<file path="src/rtl/vga_pkg.sv">
// vga_pkg: shared definitions for the VGA scan path.
//   - 640x480@60 timing constants and the derived H_TOTAL / V_TOTAL
//   - rgb444 pixel type and a small palette of 12-bit colour constants
package vga_pkg;

  typedef logic [11:0] rgb444;

  localparam int H_ACTIVE = 640;
  localparam int H_FP     = 16;
  localparam int H_SYNC   = 96;
  localparam int H_BP     = 48;
  localparam int V_ACTIVE = 480;
  localparam int V_FP     = 10;
  localparam int V_SYNC   = 2;
  localparam int V_BP     = 33;

  localparam int H_TOTAL = H_ACTIVE + H_FP + H_SYNC + H_BP;  // 800
  localparam int V_TOTAL = V_ACTIVE + V_FP + V_SYNC + V_BP;  // 525

  localparam rgb444 RED    = 12'hF00;
  localparam rgb444 GREEN  = 12'h0F0;
  localparam rgb444 BLUE   = 12'h00F;
  localparam rgb444 WHITE  = 12'hFFF;
  localparam rgb444 BLACK  = 12'h000;
  localparam rgb444 YELLOW = 12'hFF0;
  localparam rgb444 CYAN   = 12'h0FF;
  localparam rgb444 ROYAL  = 12'h46E;

endpackage

</file>
<file path="src/rtl/vga_pix_ce.sv">
// vga_pix_ce: divides the system clock into a one-clk pixel enable.
// Ports:
//   clk    in   system clock
//   rst_n  in   asynchronous active-low reset
//   pix_ce out  high for one clk out of every CLK_DIV (CLK_DIV >= 2)
module vga_pix_ce #(
  parameter int CLK_DIV = 4
) (
  input  logic clk,
  input  logic rst_n,
  output logic pix_ce
);

  localparam int DW = $clog2(CLK_DIV);
  localparam logic [DW-1:0] DIV_MAX = DW'(CLK_DIV - 1);

  logic [DW-1:0] div_cnt;

  always_ff @(posedge clk or negedge rst_n) begin
    if (!rst_n) begin
      div_cnt <= '0;
    end else if (div_cnt == DIV_MAX) begin
      div_cnt <= '0;
    end else begin
      div_cnt <= div_cnt + DW'(1);
    end
  end

  // Combinational so the first enable is consumed on the CLK_DIV-th edge
  // after reset release.
  assign pix_ce = (div_cnt == DIV_MAX);

endmodule

</file>
<file path="src/rtl/vga_scan_driver.sv">
// vga_scan_driver: scan-side VGA driver. Generates the scan position for the
// drawing modules, registers their returned RGB444 pixel against one-pixel
// delayed sync/blanking and drives the VGA pins.
// Ports:
//   clk, rst_n          system clock, asynchronous active-low reset
//   VGA_xpos, VGA_ypos  published scan position (raw counters, not gated)
//   VGA_data            RGB444 pixel for the published position
//   VGA_r/g/b           registered pin colours (black outside the active area)
//   VGA_HS, VGA_VS      registered active-low syncs
//   frame_start         one-clk pulse when the scan wraps to (0,0)
// Build option: define VGA_BORDER_EN to force a white 1-pixel frame around
// the active area as a screen-alignment aid.
module vga_scan_driver
  import vga_pkg::*;
#(
  parameter int CLK_DIV  = 4,
  parameter int H_ACTIVE = vga_pkg::H_ACTIVE,
  parameter int H_FP     = vga_pkg::H_FP,
  parameter int H_SYNC   = vga_pkg::H_SYNC,
  parameter int H_BP     = vga_pkg::H_BP,
  parameter int V_ACTIVE = vga_pkg::V_ACTIVE,
  parameter int V_FP     = vga_pkg::V_FP,
  parameter int V_SYNC   = vga_pkg::V_SYNC,
  parameter int V_BP     = vga_pkg::V_BP
) (
  input  logic        clk,
  input  logic        rst_n,
  output logic [10:0] VGA_xpos,
  output logic [10:0] VGA_ypos,
  input  logic [11:0] VGA_data,
  output logic [3:0]  VGA_r,
  output logic [3:0]  VGA_g,
  output logic [3:0]  VGA_b,
  output logic        VGA_HS,
  output logic        VGA_VS,
  output logic        frame_start
);

  localparam int H_TOTAL = H_ACTIVE + H_FP + H_SYNC + H_BP;
  localparam int V_TOTAL = V_ACTIVE + V_FP + V_SYNC + V_BP;

  localparam logic [10:0] H_LAST   = 11'(H_TOTAL - 1);
  localparam logic [10:0] V_LAST   = 11'(V_TOTAL - 1);
  localparam logic [10:0] H_ACT    = 11'(H_ACTIVE);
  localparam logic [10:0] V_ACT    = 11'(V_ACTIVE);
  localparam logic [10:0] HS_BEG   = 11'(H_ACTIVE + H_FP);
  localparam logic [10:0] HS_END   = 11'(H_ACTIVE + H_FP + H_SYNC - 1);
  localparam logic [10:0] VS_BEG   = 11'(V_ACTIVE + V_FP);
  localparam logic [10:0] VS_END   = 11'(V_ACTIVE + V_FP + V_SYNC - 1);

  logic        pix_ce;
  logic [10:0] h_cnt;
  logic [10:0] v_cnt;
  logic        active;
  logic        hs_n;
  logic        vs_n;
  logic        line_end;
  rgb444       pix;

  vga_pix_ce #(
    .CLK_DIV (CLK_DIV)
  ) u_pix_ce (
    .clk    (clk),
    .rst_n  (rst_n),
    .pix_ce (pix_ce)
  );

  assign line_end = (h_cnt == H_LAST);

  always_ff @(posedge clk or negedge rst_n) begin
    if (!rst_n) begin
      h_cnt <= '0;
      v_cnt <= '0;
    end else if (pix_ce) begin
      if (line_end) begin
        h_cnt <= '0;
        v_cnt <= (v_cnt == V_LAST) ? 11'd0 : v_cnt + 11'd1;
      end else begin
        h_cnt <= h_cnt + 11'd1;
      end
    end
  end

  assign VGA_xpos = h_cnt;
  assign VGA_ypos = v_cnt;

  assign active = (h_cnt < H_ACT) && (v_cnt < V_ACT);
  assign hs_n   = !((h_cnt >= HS_BEG) && (h_cnt <= HS_END));
  assign vs_n   = !((v_cnt >= VS_BEG) && (v_cnt <= VS_END));

`ifdef VGA_BORDER_EN
  localparam logic [10:0] H_ACT_LAST = 11'(H_ACTIVE - 1);
  localparam logic [10:0] V_ACT_LAST = 11'(V_ACTIVE - 1);
  logic border;
  assign border = (h_cnt == 11'd0) || (h_cnt == H_ACT_LAST) ||
                  (v_cnt == 11'd0) || (v_cnt == V_ACT_LAST);
  assign pix = !active ? BLACK : (border ? WHITE : VGA_data);
`else
  assign pix = active ? VGA_data : BLACK;
`endif

  // Output stage samples the pre-advance counters, so sync, blank and RGB
  // all carry the same one-pixel delay.
  always_ff @(posedge clk or negedge rst_n) begin
    if (!rst_n) begin
      VGA_HS              <= 1'b1;
      VGA_VS              <= 1'b1;
      {VGA_r, VGA_g, VGA_b} <= BLACK;
      frame_start         <= 1'b0;
    end else begin
      frame_start <= pix_ce && line_end && (v_cnt == V_LAST);
      if (pix_ce) begin
        VGA_HS              <= hs_n;
        VGA_VS              <= vs_n;
        {VGA_r, VGA_g, VGA_b} <= pix;
      end
    end
  end

endmodule

</file>
<file path="config.mk">
export PLATFORM = ihp-sg13g2
export DESIGN_NAME = vga_scan_driver
export DESIGN_NICKNAME = d
export VERILOG_FILES = /design/src/rtl/vga_pkg.sv /design/src/rtl/vga_pix_ce.sv /design/src/rtl/vga_scan_driver.sv
export SDC_FILE = /design/constraint.sdc
export NUM_CORES = 1
export LEC_CHECK = 0
export ABC_AREA = 1
export BUFFER_PORTS_ARGS = -buffer_cell sg13g2_buf_4
export CORE_MARGIN = 22
export CORE_UTILIZATION = 57
export CTS_CLUSTER_SIZE = 5
export DETAILED_ROUTE_END_ITERATION = 16
export PLACE_DENSITY = 0.95
export SETUP_SLACK_MARGIN = 0.05
export SYNTH_ARGS = -nofsm -noshare
export SYNTH_HDL_FRONTEND = slang
export SYNTH_HIERARCHICAL = 1
export SYNTH_SLANG_ARGS = --single-unit
</file>
<file path="constraint.sdc">
create_clock -name clk -period 2.4 [get_ports clk]
set_clock_uncertainty 0.05 [all_clocks]
set_input_delay 0.24 -clock clk [delete_from_list [all_inputs] [get_ports clk]]
set_output_delay 0.24 -clock clk [all_outputs]
set_load 0.01 [all_outputs]
</file>
<file path="ihp-sg13g2_excerpts/config.mk">
# Excerpt of ihp-sg13g2/config.mk
# The design's config.mk overrides what is set with ?=.
export DONT_USE_CELLS += \
sg13g2_lgcp_1 \
sg13g2_sighold \
sg13g2_slgcp_1 \
sg13g2_dfrbp_2
export MIN_ROUTING_LAYER    ?= Metal2
export MAX_ROUTING_LAYER    ?= Metal5
</file>
<file path="ihp-sg13g2_excerpts/tech.lef">
# Excerpt of ihp-sg13g2/lef/sg13g2_tech.lef
LAYER Metal2
  TYPE ROUTING ;
  DIRECTION VERTICAL ;
  PITCH 0.48 ;
  WIDTH 0.20 ;
END Metal2
LAYER Metal3
  TYPE ROUTING ;
  DIRECTION HORIZONTAL ;
  PITCH 0.42 ;
  WIDTH 0.20 ;
END Metal3
LAYER Metal4
  TYPE ROUTING ;
  DIRECTION VERTICAL ;
  PITCH 0.48 ;
  WIDTH 0.20 ;
END Metal4
LAYER Metal5
  TYPE ROUTING ;
  DIRECTION HORIZONTAL ;
  PITCH 0.42 ;
  WIDTH 0.20 ;
END Metal5
# Excerpt of ihp-sg13g2/lef/sg13g2_stdcell.lef
SITE CoreSite
  CLASS CORE ;
  SIZE 0.48 BY 3.78 ;
END CoreSite
</file>
<file path="ihp-sg13g2_excerpts/setRC.tcl">
# Excerpt of ihp-sg13g2/setRC.tcl
# Resistance in kohm and capacitance in pF, per um of wire. Final timing uses extracted values instead.
set_layer_rc -layer Metal2 -resistance 2.53519E-03 -capacitance 1.69121E-04
set_layer_rc -layer Metal3 -resistance 1.54329E-03 -capacitance 1.82832E-04
set_layer_rc -layer Metal4 -resistance 6.31424E-04 -capacitance 1.66454E-04
set_layer_rc -layer Metal5 -resistance 6.84051E-04 -capacitance 8.57431E-05
set_wire_rc -signal -resistance 2.07259E-03 -capacitance 1.73072E-04
set_wire_rc -clock -resistance 2.48603E-03 -capacitance 1.44812E-04
</file>
<file path="ihp-sg13g2_excerpts/cells.lib">
/* An excerpt, not the whole library; the values are those that the flow read. Cells: for some kinds
   of gate, the type with the most instances after synthesis of run 1. Some cells of the worst setup
   path after layout of run 1 are included. Delay tables are given for some arcs of that path, cut
   to the rows and columns near its slews and loads. Other cells, attributes and tables are omitted.
   */
/* ihp-sg13g2/lib/sg13g2_stdcell_typ_1p20V_25C.lib */
library (sg13g2_stdcell_typ_1p20V_25C) {
  delay_model : table_lookup;
  capacitive_load_unit (1,pf);
  leakage_power_unit : "1pW";
  time_unit : "1ns";
  voltage_unit : "1V";
  nom_temperature : 25;
  nom_voltage : 1.2;
  operating_conditions (sg13g2_stdcell_typ_1p20V_25C) {
    process : 1;
    temperature : 25;
    voltage : 1.2;
  }
  lu_table_template (TIMING_DELAY_7x7ds1) {
    variable_1 : input_net_transition;
    variable_2 : total_output_net_capacitance;
  }
  cell (sg13g2_buf_1) {
    area : 7.2576;
    pin (X) {
      direction : "output";
      function : "A";
      timing () {
        related_pin : "A";
        timing_sense : positive_unate;
        timing_type : combinational;
        cell_rise (TIMING_DELAY_7x7ds1) {
          index_1 ("0.0186, 0.0966, 0.174");
          index_2 ("0.0234, 0.039, 0.0648, 0.108");
          values ( \
            "0.115315, 0.158891, 0.230819, 0.350969", \
            "0.149228, 0.192875, 0.26469, 0.385024", \
            "0.170779, 0.214343, 0.286279, 0.406452" \
          );
        }
      }
    }
    pin (A) {
      direction : "input";
      capacitance : 0.00226339;
      rise_capacitance : 0.00229273;
      fall_capacitance : 0.00223405;
    }
  }
  cell (sg13g2_dfrbpq_1) {
    area : 48.9888;
    cell_leakage_power : 510.516;
    pin (Q) {
      direction : "output";
      function : "IQ";
      timing () {
        related_pin : "CLK";
        timing_sense : non_unate;
        timing_type : rising_edge;
        cell_rise (TIMING_DELAY_7x7ds1) {
          index_1 ("0.0186, 0.0966, 0.174");
          index_2 ("0.001, 0.0234");
          values ( \
            "0.156312, 0.221556", \
            "0.193883, 0.259702", \
            "0.219552, 0.28525" \
          );
        }
      }
    }
    pin (CLK) {
      direction : "input";
      capacitance : 0.00276968;
      rise_capacitance : 0.00296935;
      fall_capacitance : 0.00253673;
    }
    pin (D) {
      direction : "input";
      capacitance : 0.00141962;
      rise_capacitance : 0.00140953;
      fall_capacitance : 0.00142972;
    }
    pin (RESET_B) {
      direction : "input";
      capacitance : 0.00508666;
      rise_capacitance : 0.00509659;
      fall_capacitance : 0.00507838;
    }
    ff (IQ,IQN) {
      clear : "RESET_B'";
      clocked_on : "CLK";
      next_state : "D";
    }
  }
  cell (sg13g2_inv_1) {
    area : 5.4432;
    cell_leakage_power : 63.0032;
    pin (Y) {
      direction : "output";
      function : "!(A)";
      timing () {
        related_pin : "A";
        timing_sense : negative_unate;
        timing_type : combinational;
        cell_rise (TIMING_DELAY_7x7ds1) {
          index_1 ("0.0186, 0.0966");
          index_2 ("0.0234, 0.039");
          values ( \
            "0.0848969, 0.128137", \
            "0.127379, 0.172342" \
          );
        }
      }
    }
    pin (A) {
      direction : "input";
      capacitance : 0.00286745;
      rise_capacitance : 0.0029192;
      fall_capacitance : 0.00281571;
    }
  }
  cell (sg13g2_nand2_1) {
    area : 7.2576;
    cell_leakage_power : 81.2456;
    pin (Y) {
      direction : "output";
      function : "!(A*B)";
    }
    pin (A) {
      direction : "input";
      capacitance : 0.00288593;
      rise_capacitance : 0.00292764;
      fall_capacitance : 0.00284422;
    }
    pin (B) {
      direction : "input";
      capacitance : 0.00297812;
      rise_capacitance : 0.00309603;
      fall_capacitance : 0.0028602;
    }
  }
  cell (sg13g2_nand3_1) {
    area : 9.072;
    pin (Y) {
      direction : "output";
      function : "!(A*B*C)";
      timing () {
        related_pin : "A";
        timing_sense : negative_unate;
        timing_type : combinational;
        cell_fall (TIMING_DELAY_7x7ds1) {
          index_1 ("0.0186, 0.0966, 0.174, 0.3294");
          index_2 ("0.001, 0.0234");
          values ( \
            "0.0439296, 0.180243", \
            "0.0694206, 0.217081", \
            "0.0856332, 0.252329", \
            "0.108146, 0.311207" \
          );
        }
      }
    }
    pin (A) {
      direction : "input";
      capacitance : 0.00287977;
      rise_capacitance : 0.00291574;
      fall_capacitance : 0.0028438;
    }
    pin (B) {
      direction : "input";
      capacitance : 0.00300949;
      rise_capacitance : 0.00311491;
      fall_capacitance : 0.00290407;
    }
    pin (C) {
      direction : "input";
      capacitance : 0.00297917;
      rise_capacitance : 0.00310025;
      fall_capacitance : 0.00285809;
    }
  }
  cell (sg13g2_nor2_2) {
    area : 10.8864;
    pin (Y) {
      direction : "output";
      function : "!(A+B)";
      timing () {
        related_pin : "B";
        timing_sense : negative_unate;
        timing_type : combinational;
        cell_rise (TIMING_DELAY_7x7ds1) {
          index_1 ("0.0186, 0.0966, 0.174, 0.3294");
          index_2 ("0.001, 0.0234");
          values ( \
            "0.0310609, 0.0993172", \
            "0.0515849, 0.133242", \
            "0.062146, 0.161613", \
            "0.0767924, 0.204997" \
          );
        }
      }
    }
    pin (A) {
      direction : "input";
      capacitance : 0.00580332;
      rise_capacitance : 0.0057576;
      fall_capacitance : 0.00584904;
    }
    pin (B) {
      direction : "input";
      capacitance : 0.00560432;
      rise_capacitance : 0.00575112;
      fall_capacitance : 0.00545751;
    }
  }
  cell (sg13g2_o21ai_1) {
    area : 9.072;
    cell_leakage_power : 126.64;
    pin (Y) {
      direction : "output";
      function : "!((A1+A2)*B1)";
    }
    pin (A1) {
      direction : "input";
      capacitance : 0.00337155;
      rise_capacitance : 0.00346418;
      fall_capacitance : 0.00327892;
    }
    pin (A2) {
      direction : "input";
      capacitance : 0.0033406;
      rise_capacitance : 0.00352754;
      fall_capacitance : 0.00315366;
    }
    pin (B1) {
      direction : "input";
      capacitance : 0.00320963;
      rise_capacitance : 0.00329962;
      fall_capacitance : 0.00311964;
    }
  }
}
</file>
# Cells and area after synthesis of run 1, for the excerpt's cell types
[synth_cells_by_type] cell_type="nand2_1" count=50 area_um2=362.9
[synth_cells_by_type] cell_type="dfrbpq_1" count=39 area_um2=1910.6
[synth_cells_by_type] cell_type="inv_1" count=30 area_um2=163.3
[synth_cells_by_type] cell_type="o21ai_1" count=16 area_um2=145.2
[synth_cells_by_type] cell_type="nand3_1" count=12 area_um2=108.9
[synth_cells_by_type] cell_type="nor2_2" count=3 area_um2=32.7
[synth_cells_by_type] cell_type="buf_1" count=3 area_um2=21.8
[synth_cells_by_type] cell_type="types not in the excerpt (14)" count=61 area_um2=640.4
[synth_cells_by_type] cell_type="total" count=214 area_um2=3385.6

# Slew, load and delay along the final worst setup path of run 1
# Loads are pin plus wire capacitance. Wire resistance can move a delay away from a plain table lookup.
[layout_path_start] path_kind="reg-to-reg" launch_clock_arrival_ns=0.2172
[layout_arcs] cell_type="dfrbpq_1" arc="CLK -> Q" edges="rise -> rise" input_wire_delay_ns=0.0000 in_slew_ns=0.0386 output_load_pF=0.0155 cell_delay_ns=0.2082 t_out_ns=0.4254
[layout_arcs] cell_type="nand2_1" arc="A -> Y" edges="rise -> fall" input_wire_delay_ns=0.0001 in_slew_ns=0.0711 output_load_pF=0.0034 cell_delay_ns=0.0569 t_out_ns=0.4824
[layout_arcs] cell_type="inv_1" arc="A -> Y" edges="fall -> rise" input_wire_delay_ns=0.0000 in_slew_ns=0.0406 output_load_pF=0.0342 cell_delay_ns=0.1269 t_out_ns=0.6093
[layout_arcs] cell_type="nand2_2" arc="B -> Y" edges="rise -> fall" input_wire_delay_ns=0.0001 in_slew_ns=0.1438 output_load_pF=0.0193 cell_delay_ns=0.1149 t_out_ns=0.7243
[layout_arcs] cell_type="nor2_2" arc="B -> Y" edges="fall -> rise" input_wire_delay_ns=0.0002 in_slew_ns=0.0839 output_load_pF=0.0077 cell_delay_ns=0.0721 t_out_ns=0.7966
[layout_arcs] cell_type="nand3_1" arc="A -> Y" edges="rise -> fall" input_wire_delay_ns=0.0001 in_slew_ns=0.0588 output_load_pF=0.0193 cell_delay_ns=0.1732 t_out_ns=0.9698
[layout_arcs] cell_type="nor2_2" arc="B -> Y" edges="fall -> rise" input_wire_delay_ns=0.0003 in_slew_ns=0.1794 output_load_pF=0.0184 cell_delay_ns=0.1406 t_out_ns=1.1107
[layout_arcs] cell_type="buf_1" arc="A -> X" edges="rise -> rise" input_wire_delay_ns=0.0001 in_slew_ns=0.1180 output_load_pF=0.0417 cell_delay_ns=0.2060 t_out_ns=1.3168
[layout_arcs] cell_type="nand3_1" arc="A -> Y" edges="rise -> fall" input_wire_delay_ns=0.0001 in_slew_ns=0.1748 output_load_pF=0.0088 cell_delay_ns=0.1440 t_out_ns=1.4609
[layout_arcs] cell_type="xnor2_1" arc="B -> Y" edges="fall -> fall" input_wire_delay_ns=0.0001 in_slew_ns=0.1150 output_load_pF=0.0017 cell_delay_ns=0.1119 t_out_ns=1.5729
[layout_capture] t_arrival_ns=1.5729 required_time_ns=2.4554 setup_slack_ns=0.8825

==> results.toml, run 1 <==
[clocking]
insertion_delay_ns = 0.22
holdBufCountCts = 0
htreeDepth = 3
clk_pin_slew_ns = 0.04
root_buffer = "buf_4"
cts_buffer_depth = 2
cts_sinks = 39
cts_tree = "done"
cts_setup_buffers = 0
numCtsBuffers = 9
cts_resized = 0

[cells_and_area]
area_growth_pct = 26.3
multi_input_comb_area_um2 = 1260
nets = 295
drive_gt1_share_pct = 24.3
final-seq-area_um2 = 1910
final_util_pct = 73.6
antenna_cells = 0
instances_no_fill = 280
fillers = 266

[critical_path]
crit_path_cell_trace = "nand2_1 -> inv_1 -> nand2_2 -> nor2_2 -> nand3_1 -> nor2_2 -> buf_1 -> nand3_1 -> xnor2_1"
cp_data_arrival_time_ns = 1.57
crit_required_ns = 2.46
end_kind = "flip-flop"
cp-start-kind = "flip-flop"
slowest_delay_ns = 0.21
worst_path_max_delay_cell = "dfrbpq_1"
r2r_start = "u_pix_ce/div_cnt[0]$_DFF_PN0_"
path_max_fanout = 8
startpoint = "u_pix_ce/div_cnt[0]$_DFF_PN0_"
crit_type = "flip-flop to flip-flop"

[synthesis]
synth.net_count = 228
yosysTopAreaCell = "dfrbpq_1"
ys_seq_area_share_pct = 56.4
syn_inst = 214
synthFlopType = "dfrbpq_1"
synth_area_leaders = "dfrbpq_1, nand2_1, inv_1"
ys_ff_latch = 39
ys_warn_count = 4
syn_area_um2 = 3390
synth_top_area_share_pct = 56.4
synth_common_cells = "nand2_1, dfrbpq_1, inv_1"
syn_avg_cell_area_um2 = 15.8
synth_most_common_cell = "nand2_1"
synth_cell_types = 21

[pwr]
leakagePower_nw = 124
power.density_nw_per_um2 = 280
ir_worst_vdd_uv = 2430

[routing]
post_drt_wl_per_cell_um = 22.5
drtIter0Drc = 72
ant_nets = 0
routed_wl_um = 6290
vias_per_cell = 5.45
metal2_length_um = 3260
drc = 0
vias = 1525
dr.pass1.iters = 4
wl_metal3_um = 2950
wl_metal4_um = 78

[sta]
fin_crit_sh_pct = 63.2
rsz0062_at_grt = "false"
max_slew_margin_pct = 90.4
setup_viol = 0
slew_violations = 0
drv_fanout = 0
timing.fmax_mhz = 659
setup_slack_ns = 0.882
finalHoldViolations = 0
fin_setup_tns_ns = 0
post-route-min-period_ns = 1.52
worst_slew_pin_slew_ns = 0.241

[min_path]
hold_class = "input pin to flip-flop"
worstHoldStart = "VGA_data[4]"

[placement]
dp_cells = 270
pre_cts_ws_ns = 0.899
place_hpwl_um = 5170
io_buffers = 50
gp_congestion = 0.521

[flow_run]
maxCapViolations = 0

[floorplan]
die_h_um = 121
ios = 51
core-area_um2 = 5810
die_area_um2 = 14700
fp.dieW_um = 121
tap_cells = 0
rows = 20
initial_utilization_pct = 58.3

[status]
outcome = "finished clean"

[grt]
grt_overflow_total = 0
grt_max_degree = 9
grt_pass1_wl_um = 10000
grt_usage_pct = 6.36
grt_pass1_vias = 1522
antenna_found_initial = 0
-- worst max-delay path: cells and delay by family (launching register included) --
family,cells,cell delay (ns)
XOR/XNOR,1,0.11
buffers and inverters,2,0.34
flip-flops,1,0.21
AND/OR/NAND/NOR,6,0.69
-- cells in the final DEF (no fill, tap or decap), drive strengths merged --
cell type,netlist,layout
buf,4,69
nor2,18,18
nand3b,2,2
o21ai,16,16
xnor2,7,7
nand2b,3,3
nand2,52,52
nor2b,3,3
xor2,3,3
nor3,13,13
nand4,5,5
nand3,12,12
dfrbpq,39,39
a22oi,1,1
inv,31,32
a21oi,5,5
-- state kept, by name, indices dropped and copies added (netlist names) --
| name | cells |
|---|---|
| VGA_xpos | 11 |
| VGA_ypos | 11 |
| VGA_b | 4 |
| VGA_g | 4 |
| VGA_r | 4 |
| u_pix_ce/div_cnt | 2 |
| VGA_HS | 1 |
| VGA_VS | 1 |
| frame_start | 1 |
-- through the flow --
step	hold slack, ns	cell area, µm²	power [W]
5_1_grt	0.120	4270	0.00123
6_report	0.143	4270	0.00120
2_1_floorplan	0.198	3390	0.000893
3_5_place_dp	0.215	4140	0.000928
4_1_cts	0.135	4270	0.00120
3_3_place_gp	0.208	4140	0.000926
-- layer usage --
metal   GRT usage (%)  share of wire [%]  vias to the layer above
Metal5              0                  0                        -
Metal4              0                1.2                        0
Metal3           9.77                 47                       22
Metal2           16.6                 52                      652
Metal1              -                  -                      851
-- cell type report --
class                           count  area share [%]
Clock buffer                        9            3.06
Clock inverter                      1           0.127
Timing Repair Buffer               60            18.7
Multi-Input combinational cell    140            29.4
Inverter                           31            4.07
Sequential cell                    39            44.7
-- cell families (layout without fill, tap and decap cells) --
logic type	after synthesis	after routing	share of synthesized area (%)
flip-flops	39	39	56.4
XOR/XNOR	10	10	4.29
AND/OR/NAND/NOR	108	108	26.8
AO/OA/AOI/OAI	22	22	5.95
buffers and inverters	35	101	6.48
-- report_power, final --
part | internal (W) | switching, W
combinational | 0.0000226 | 0.0000179
clock | 0.000139 | 0.000141
sequential | 0.000873 | 0.00000374
total | 0.00103 | 0.000163
-- final timing paths --
path | endpoint | slack [ns] | cells past startpoint
hold / removal | VGA_g[0]$_DFFE_PN0P_ | 0.14 | 3
setup / recovery | VGA_ypos[5]$_DFFE_PN0P_ | 0.88 | 9
hold reg to reg | u_pix_ce/div_cnt[0]$_DFF_PN0_ | 0.23 | 1
max in group asynchronous | u_pix_ce/div_cnt[0]$_DFF_PN0_ | 1.62 | 3
min in group asynchronous | VGA_ypos[1]$_DFFE_PN0P_ | 0.17 | 1
setup reg to reg | VGA_ypos[5]$_DFFE_PN0P_ | 0.88 | 9
Note: power is estimated with default switching activity, not from simulation.
==> run 2: changes to the inputs <==
Settings changed: CORE_UTILIZATION 57 to 53, PLACE_DENSITY 0.95 to 0.93.
Clock period 2.4 ns to 1.5 ns, I/O delays scaled along.
==> run 2 against run 1 <==
Utilization fell by 1.5 points. Sequential power grew 60%. Flip-flop and latch count unchanged. Global-route usage is 0.11 points lower. Sequential share of layout area down 0.69 points. Critical path depth up 1. Cell count up 2.9%. Count of clock-buffer cells in the layout is the same. Hold slack lost 0.085 ns.
==> results.toml, run 2 (synthesis gave the netlist of run 1 again) <==
[pwr]
power.density_nw_per_um2 = 440
ir_worst_vdd_uv = 2370
leakagePower_nw = 131

[sta]
timing.fmax_mhz = 730
post-route-min-period_ns = 1.37
fin_setup_tns_ns = 0
fin_crit_sh_pct = 91.3
setup_viol = 0
max_slew_margin_pct = 88.6
drv_fanout = 0
finalHoldViolations = 0
slew_violations = 0
rsz0062_at_grt = "false"
worst_slew_pin_slew_ns = 0.285

[cells_and_area]
antenna_cells = 0
drive_gt1_share_pct = 24.3
nets = 303
multi_input_comb_area_um2 = 1260
final-seq-area_um2 = 1910
fillers = 291
final_util_pct = 72.1
layout_commonest_cell = "buf_4"
finish.instance_area_um2 = 4340
area_growth_pct = 28.2
instances_no_fill = 288
final_cell_mix = "buf_4, nand2_1, dfrbpq_1, inv_1"

[floorplan]
rows = 20
tap_cells = 0
core-area_um2 = 6020
initial_utilization_pct = 56.2
ios = 51
die_h_um = 124
die_area_um2 = 15400
fp.dieW_um = 124

[status]
outcome = "finished clean"

[placement]
place_hpwl_um = 5350
dp_cells = 271
postPlaceCellArea_um2 = 4150
io_buffers = 50
gp_congestion = 0.566

[critical_path]
startpoint = "u_pix_ce/div_cnt[0]$_DFF_PN0_"
regToRegSetupSlack_ns = 0.13
worst_path_max_delay_cell = "dfrbpq_1"
crit_path_cell_trace = "nand2_1 -> inv_1 -> nand2_2 -> nor2_2 -> nand3_1 -> buf_4 -> nor2_2 -> buf_1 -> nand3_1 -> xnor2_1"
ff2ff_path_depth = 10
end_kind = "flip-flop"
cp-start-kind = "flip-flop"
path_max_fanout = 6
crit_required_ns = 1.55
path_buf_inv = 3
r2r_start = "u_pix_ce/div_cnt[0]$_DFF_PN0_"
slowest_delay_ns = 0.21
crit_type = "flip-flop to flip-flop"
cp_data_arrival_time_ns = 1.42
cp_top_family = "simple AND/OR/NAND/NOR gates"
r2r_end = "VGA_ypos[5]$_DFFE_PN0P_"

[grt]
antenna_found_initial = 0
grt_overflow_total = 0
grt_max_degree = 9
grt_usage_pct = 6.25
grt_pass1_wl_um = 10600
grt_pass1_vias = 1680

[clocking]
htreeDepth = 3
cts_sinks = 39
insertion_delay_ns = 0.22
root_buffer = "buf_4"
cts_tree = "done"
holdBufCountCts = 0
cts_setup_buffers = 0
cts_buffer_depth = 2
numCtsBuffers = 9
cts_resized = 0
clk_pin_slew_ns = 0.04

[routing]
wl_metal3_um = 3250
dr.pass1.iters = 4
routed_wl_um = 6710
metal2_length_um = 3350
dr.max_layer_used = "Metal4"
post_drt_wl_per_cell_um = 23.3
vias_per_cell = 5.60
drtIter0Drc = 85
vias = 1614
drc = 0
wl_metal4_um = 115
ant_nets = 0

[flow_run]
maxCapViolations = 0

[min_path]
hold_depth = 3
hold_class = "input pin to flip-flop"
worstHoldStart = "VGA_data[7]"
min_to = "VGA_g[3]$_DFFE_PN0P_"
[run 2: per-layer routing]
layer   vias to the layer above  GRT usage [%]
Metal1                      861              -
Metal2                      733           14.9
Metal3                       20           10.6
Metal4                        0              0
Metal5                        -              0
[run 2: worst register-to-register path, stage by stage, from the launching register on]
cell and delay, ns:
dfrbpq_1 0.21, nand2_1 0.06, inv_1 0.12, nand2_2 0.11, nor2_2 0.07, nand3_1 0.09, buf_4 0.11, nor2_2 0.13
buf_1 0.11, nand3_1 0.09, xnor2_1 0.11
[run 2: area by class of cell]
cell class                      count  share of cell area, %
Multi-Input combinational cell    140                   28.9
Sequential cell                    39                   44.0
Clock buffer                        9                   3.01
Timing Repair Buffer               68                   19.9
Clock inverter                      1                  0.125
Inverter                           31                   4.01
[run 2: how the worst max path moves through the flow]
stage | slack [ns] | depth (start not counted) | endpoint
detailed placement | 0.08 | 9 | VGA_ypos[0]$_DFFE_PN0P_
CTS | 0.07 | 9 | VGA_ypos[0]$_DFFE_PN0P_
global route | 0.04 | 10 | VGA_ypos[5]$_DFFE_PN0P_
global placement | 0.15 | 9 | VGA_ypos[0]$_DFFE_PN0P_
finish | 0.13 | 10 | VGA_ypos[5]$_DFFE_PN0P_
floorplan | 0.27 | 9 | VGA_ypos[5]$_DFFE_PN0P_
[run 2: stage by stage]
step                hold slack [ns]  power [W]  worst slack (ns)
floorplan                     0.197    0.00143             0.266
global route                 0.0315    0.00197            0.0387
CTS                          0.0488    0.00192            0.0721
finish                       0.0580    0.00191             0.130
global placement              0.207    0.00148             0.153
detailed placement            0.215    0.00149            0.0840
[run 2: power breakdown]
part | total [W] | internal (W) | switching (W)
clock network | 0.000440 | 0.000221 | 0.000219
logic | 0.0000660 | 0.0000368 | 0.0000291
registers | 0.00140 | 0.00140 | 0.00000584
==> run 3: changes to the inputs <==
Settings changed: CORE_UTILIZATION 53 to 25, CTS_CLUSTER_DIAMETER from default to 100, PLACE_DENSITY 0.93 to 0.57.
Clock period 1.5 ns to 1.21 ns, I/O delays scaled along.
==> run 3 against run 2 <==
Sequential power is 24% higher. Combinational power is 26% higher. Die area is 67% higher. Via count is 3.5% higher. Worst setup slack worse by 0.066 ns. Clock power is 44% higher. First-iteration DRC count is 3.5% higher. Utilization is 37 points lower. Critical path depth stayed put. Routed wire length is 11% higher. Total power is 29% higher. Largest cell class unchanged.
==> results.toml, run 3 (synthesis gave the netlist of run 1 again) <==
[status]
outcome = "finished clean"

[clocking]
clk_pin_slew_ns = 0.04
htreeDepth = 3
cts_buffer_depth = 2
root_buffer = "buf_4"
numCtsBuffers = 9
cts_sinks = 39
cts_tree = "done"
insertion_delay_ns = 0.23
holdBufCountCts = 0

[pwr]
leakagePower_nw = 555
power.net_switching_w = 0.000346
ir_worst_vdd_uv = 6990
swShare_pct = 14.1
power.density_nw_per_um2 = 526
seq_power_share_pct = 70.8
pwr-share-comb_pct = 3.4
p_clk_share_pct = 25.8
p_int_w = 0.00211

[sta]
rsz0062_at_grt = "true"
timing.fmax_mhz = 873
drv_fanout = 0
setup_viol = 0
fin_crit_sh_pct = 94.7
post-route-min-period_ns = 1.15
slew_violations = 0
whs_ns = 0.0200
fin_setup_tns_ns = 0
finalHoldViolations = 0
worst_slew_pin_slew_ns = 0.190
max_slew_margin_pct = 92.4

[routing]
ant_nets = 0
wl_metal4_um = 98
drc = 0
routed_wl_um = 7460
metal2_length_um = 3720
post_drt_wl_per_cell_um = 23.7
dr.pass1.iters = 4
vias = 1670
wl_metal3_um = 3640
drtIter0Drc = 88
vias_per_cell = 5.30

[cells_and_area]
fillers = 876
antenna_cells = 0
area_growth_pct = 38.0
final_cell_mix = "buf_4, nand2_1, dfrbpq_1, buf_1, inv_1"
final-seq-area_um2 = 1920
multi_input_comb_area_um2 = 1290
drive_gt1_share_pct = 30.5
layout_commonest_cell = "buf_4"
instances_no_fill = 315
nets = 324

[critical_path]
crit_required_ns = 1.26
crit_type = "flip-flop to flip-flop"
cp_data_arrival_time_ns = 1.20
path_max_fanout = 3
cp-start-kind = "flip-flop"
end_kind = "flip-flop"

[floorplan]
die_h_um = 160
ios = 51
rows = 30
core-area_um2 = 13200
tap_cells = 0
die_area_um2 = 25700
fp.dieW_um = 160
initial_utilization_pct = 25.7

[grt]
grt_pass1_vias = 1758
antenna_found_initial = 0
grt_usage_pct = 4.06
grt_max_degree = 9
grt_overflow_total = 0
grt_pass1_wl_um = 11300

[placement]
place_hpwl_um = 6040
dp_cells = 293
gp_congestion = 0.515
io_buffers = 50

[flow_run]
maxCapViolations = 0

[min_path]
hold_class = "input pin to flip-flop"
[run 3: cell count changes in the layout (fill, tap and decap cells not counted), moves of 5 or more]
cell / before / now
buf_2: 1 / 7
buf_1: 16 / 35
nand2_1: 50 / 45
inv_2: 0 / 5
nand2_2: 2 / 7
inv_1: 31 / 26
[run 3: cell type report]
type / instances / area share [%]
clock buffer: 15 / 3.73
clock inverter: 1 / 0.116
inverter: 31 / 4.08
multi-input combinational: 140 / 27.7
sequential: 39 / 41.0
timing repair buffer: 89 / 23.4
[run 3: through the flow]
stage | area [µm²] | power, W | worst slack (ns) | util [%]
finish | 4670 | 0.00246 | 0.0643 | 35.5
global route | 4670 | 0.00253 | -0.0389 | 35.5
CTS | 4550 | 0.00248 | 0.0379 | 34.6
detailed placement | 4330 | 0.00185 | -0.0236 | 32.9
global placement | 4330 | 0.00184 | -0.00312 | 32.9
floorplan | 3400 | 0.00177 | -0.0202 | -
[run 3: final timing paths]
path                                                     from                 endpoint  slack, ns  cells after the start
worst max-delay path            u_pix_ce/div_cnt[0]$_DFF_PN0_  VGA_ypos[8]$_DFFE_PN0P_       0.06                     10
max in group asynchronous                               rst_n     VGA_g[0]$_DFFE_PN0P_       0.67                      3
min in group asynchronous                               rst_n    frame_start$_DFF_PN0_       0.05                      1
worst max register to register  u_pix_ce/div_cnt[0]$_DFF_PN0_  VGA_ypos[8]$_DFFE_PN0P_       0.06                     10
worst min register to register           VGA_b[2]$_DFFE_PN0P_     VGA_b[2]$_DFFE_PN0P_       0.25                      2
worst min-delay path                             VGA_data[11]     VGA_r[3]$_DFFE_PN0P_       0.02                      3
[run 3: routing by layer]
layer / track usage (%) / vias up / share of wire, %
Metal5: 0 / - / 0
Metal4: 0.213 / 0 / 1.3
Metal3: 7.25 / 17 / 49
Metal2: 8.98 / 743 / 50
Metal1: - / 910 / -
[run 3: repair_timing]
| item | 4_1_cts | 5_1_grt |
|---|---|---|
| resized for setup | 5 | 16 |
| setup endpoints to repair | 10 | 18 |
| setup buffers | 2 | 4 |
| pin swaps | 5 | 8 |
[run 3: worst max-delay path, stage by stage (launching register included)]
cell and delay [ns]:
dfrbpq_2 0.19, nand2_2 0.05, inv_2 0.03, nand2_2 0.06, nor2_2 0.06, nand3_1 0.10, buf_2 0.11, nor3_2 0.13
buf_2 0.13, nand2_2 0.04, a22oi_1 0.06
[run 3: power groups by stage]
stage / registers [W] / clock network, W / logic (W)
final: 0.00174 / 0.000634 / 0.0000830
after global routing: 0.00174 / 0.000697 / 0.0000914
after CTS: 0.00174 / 0.000655 / 0.0000857
after detailed placement: 0.00176 / 0 / 0.0000854
after global placement: 0.00176 / 0 / 0.0000843
after floorplan: 0.00176 / 0 / 0.00000831
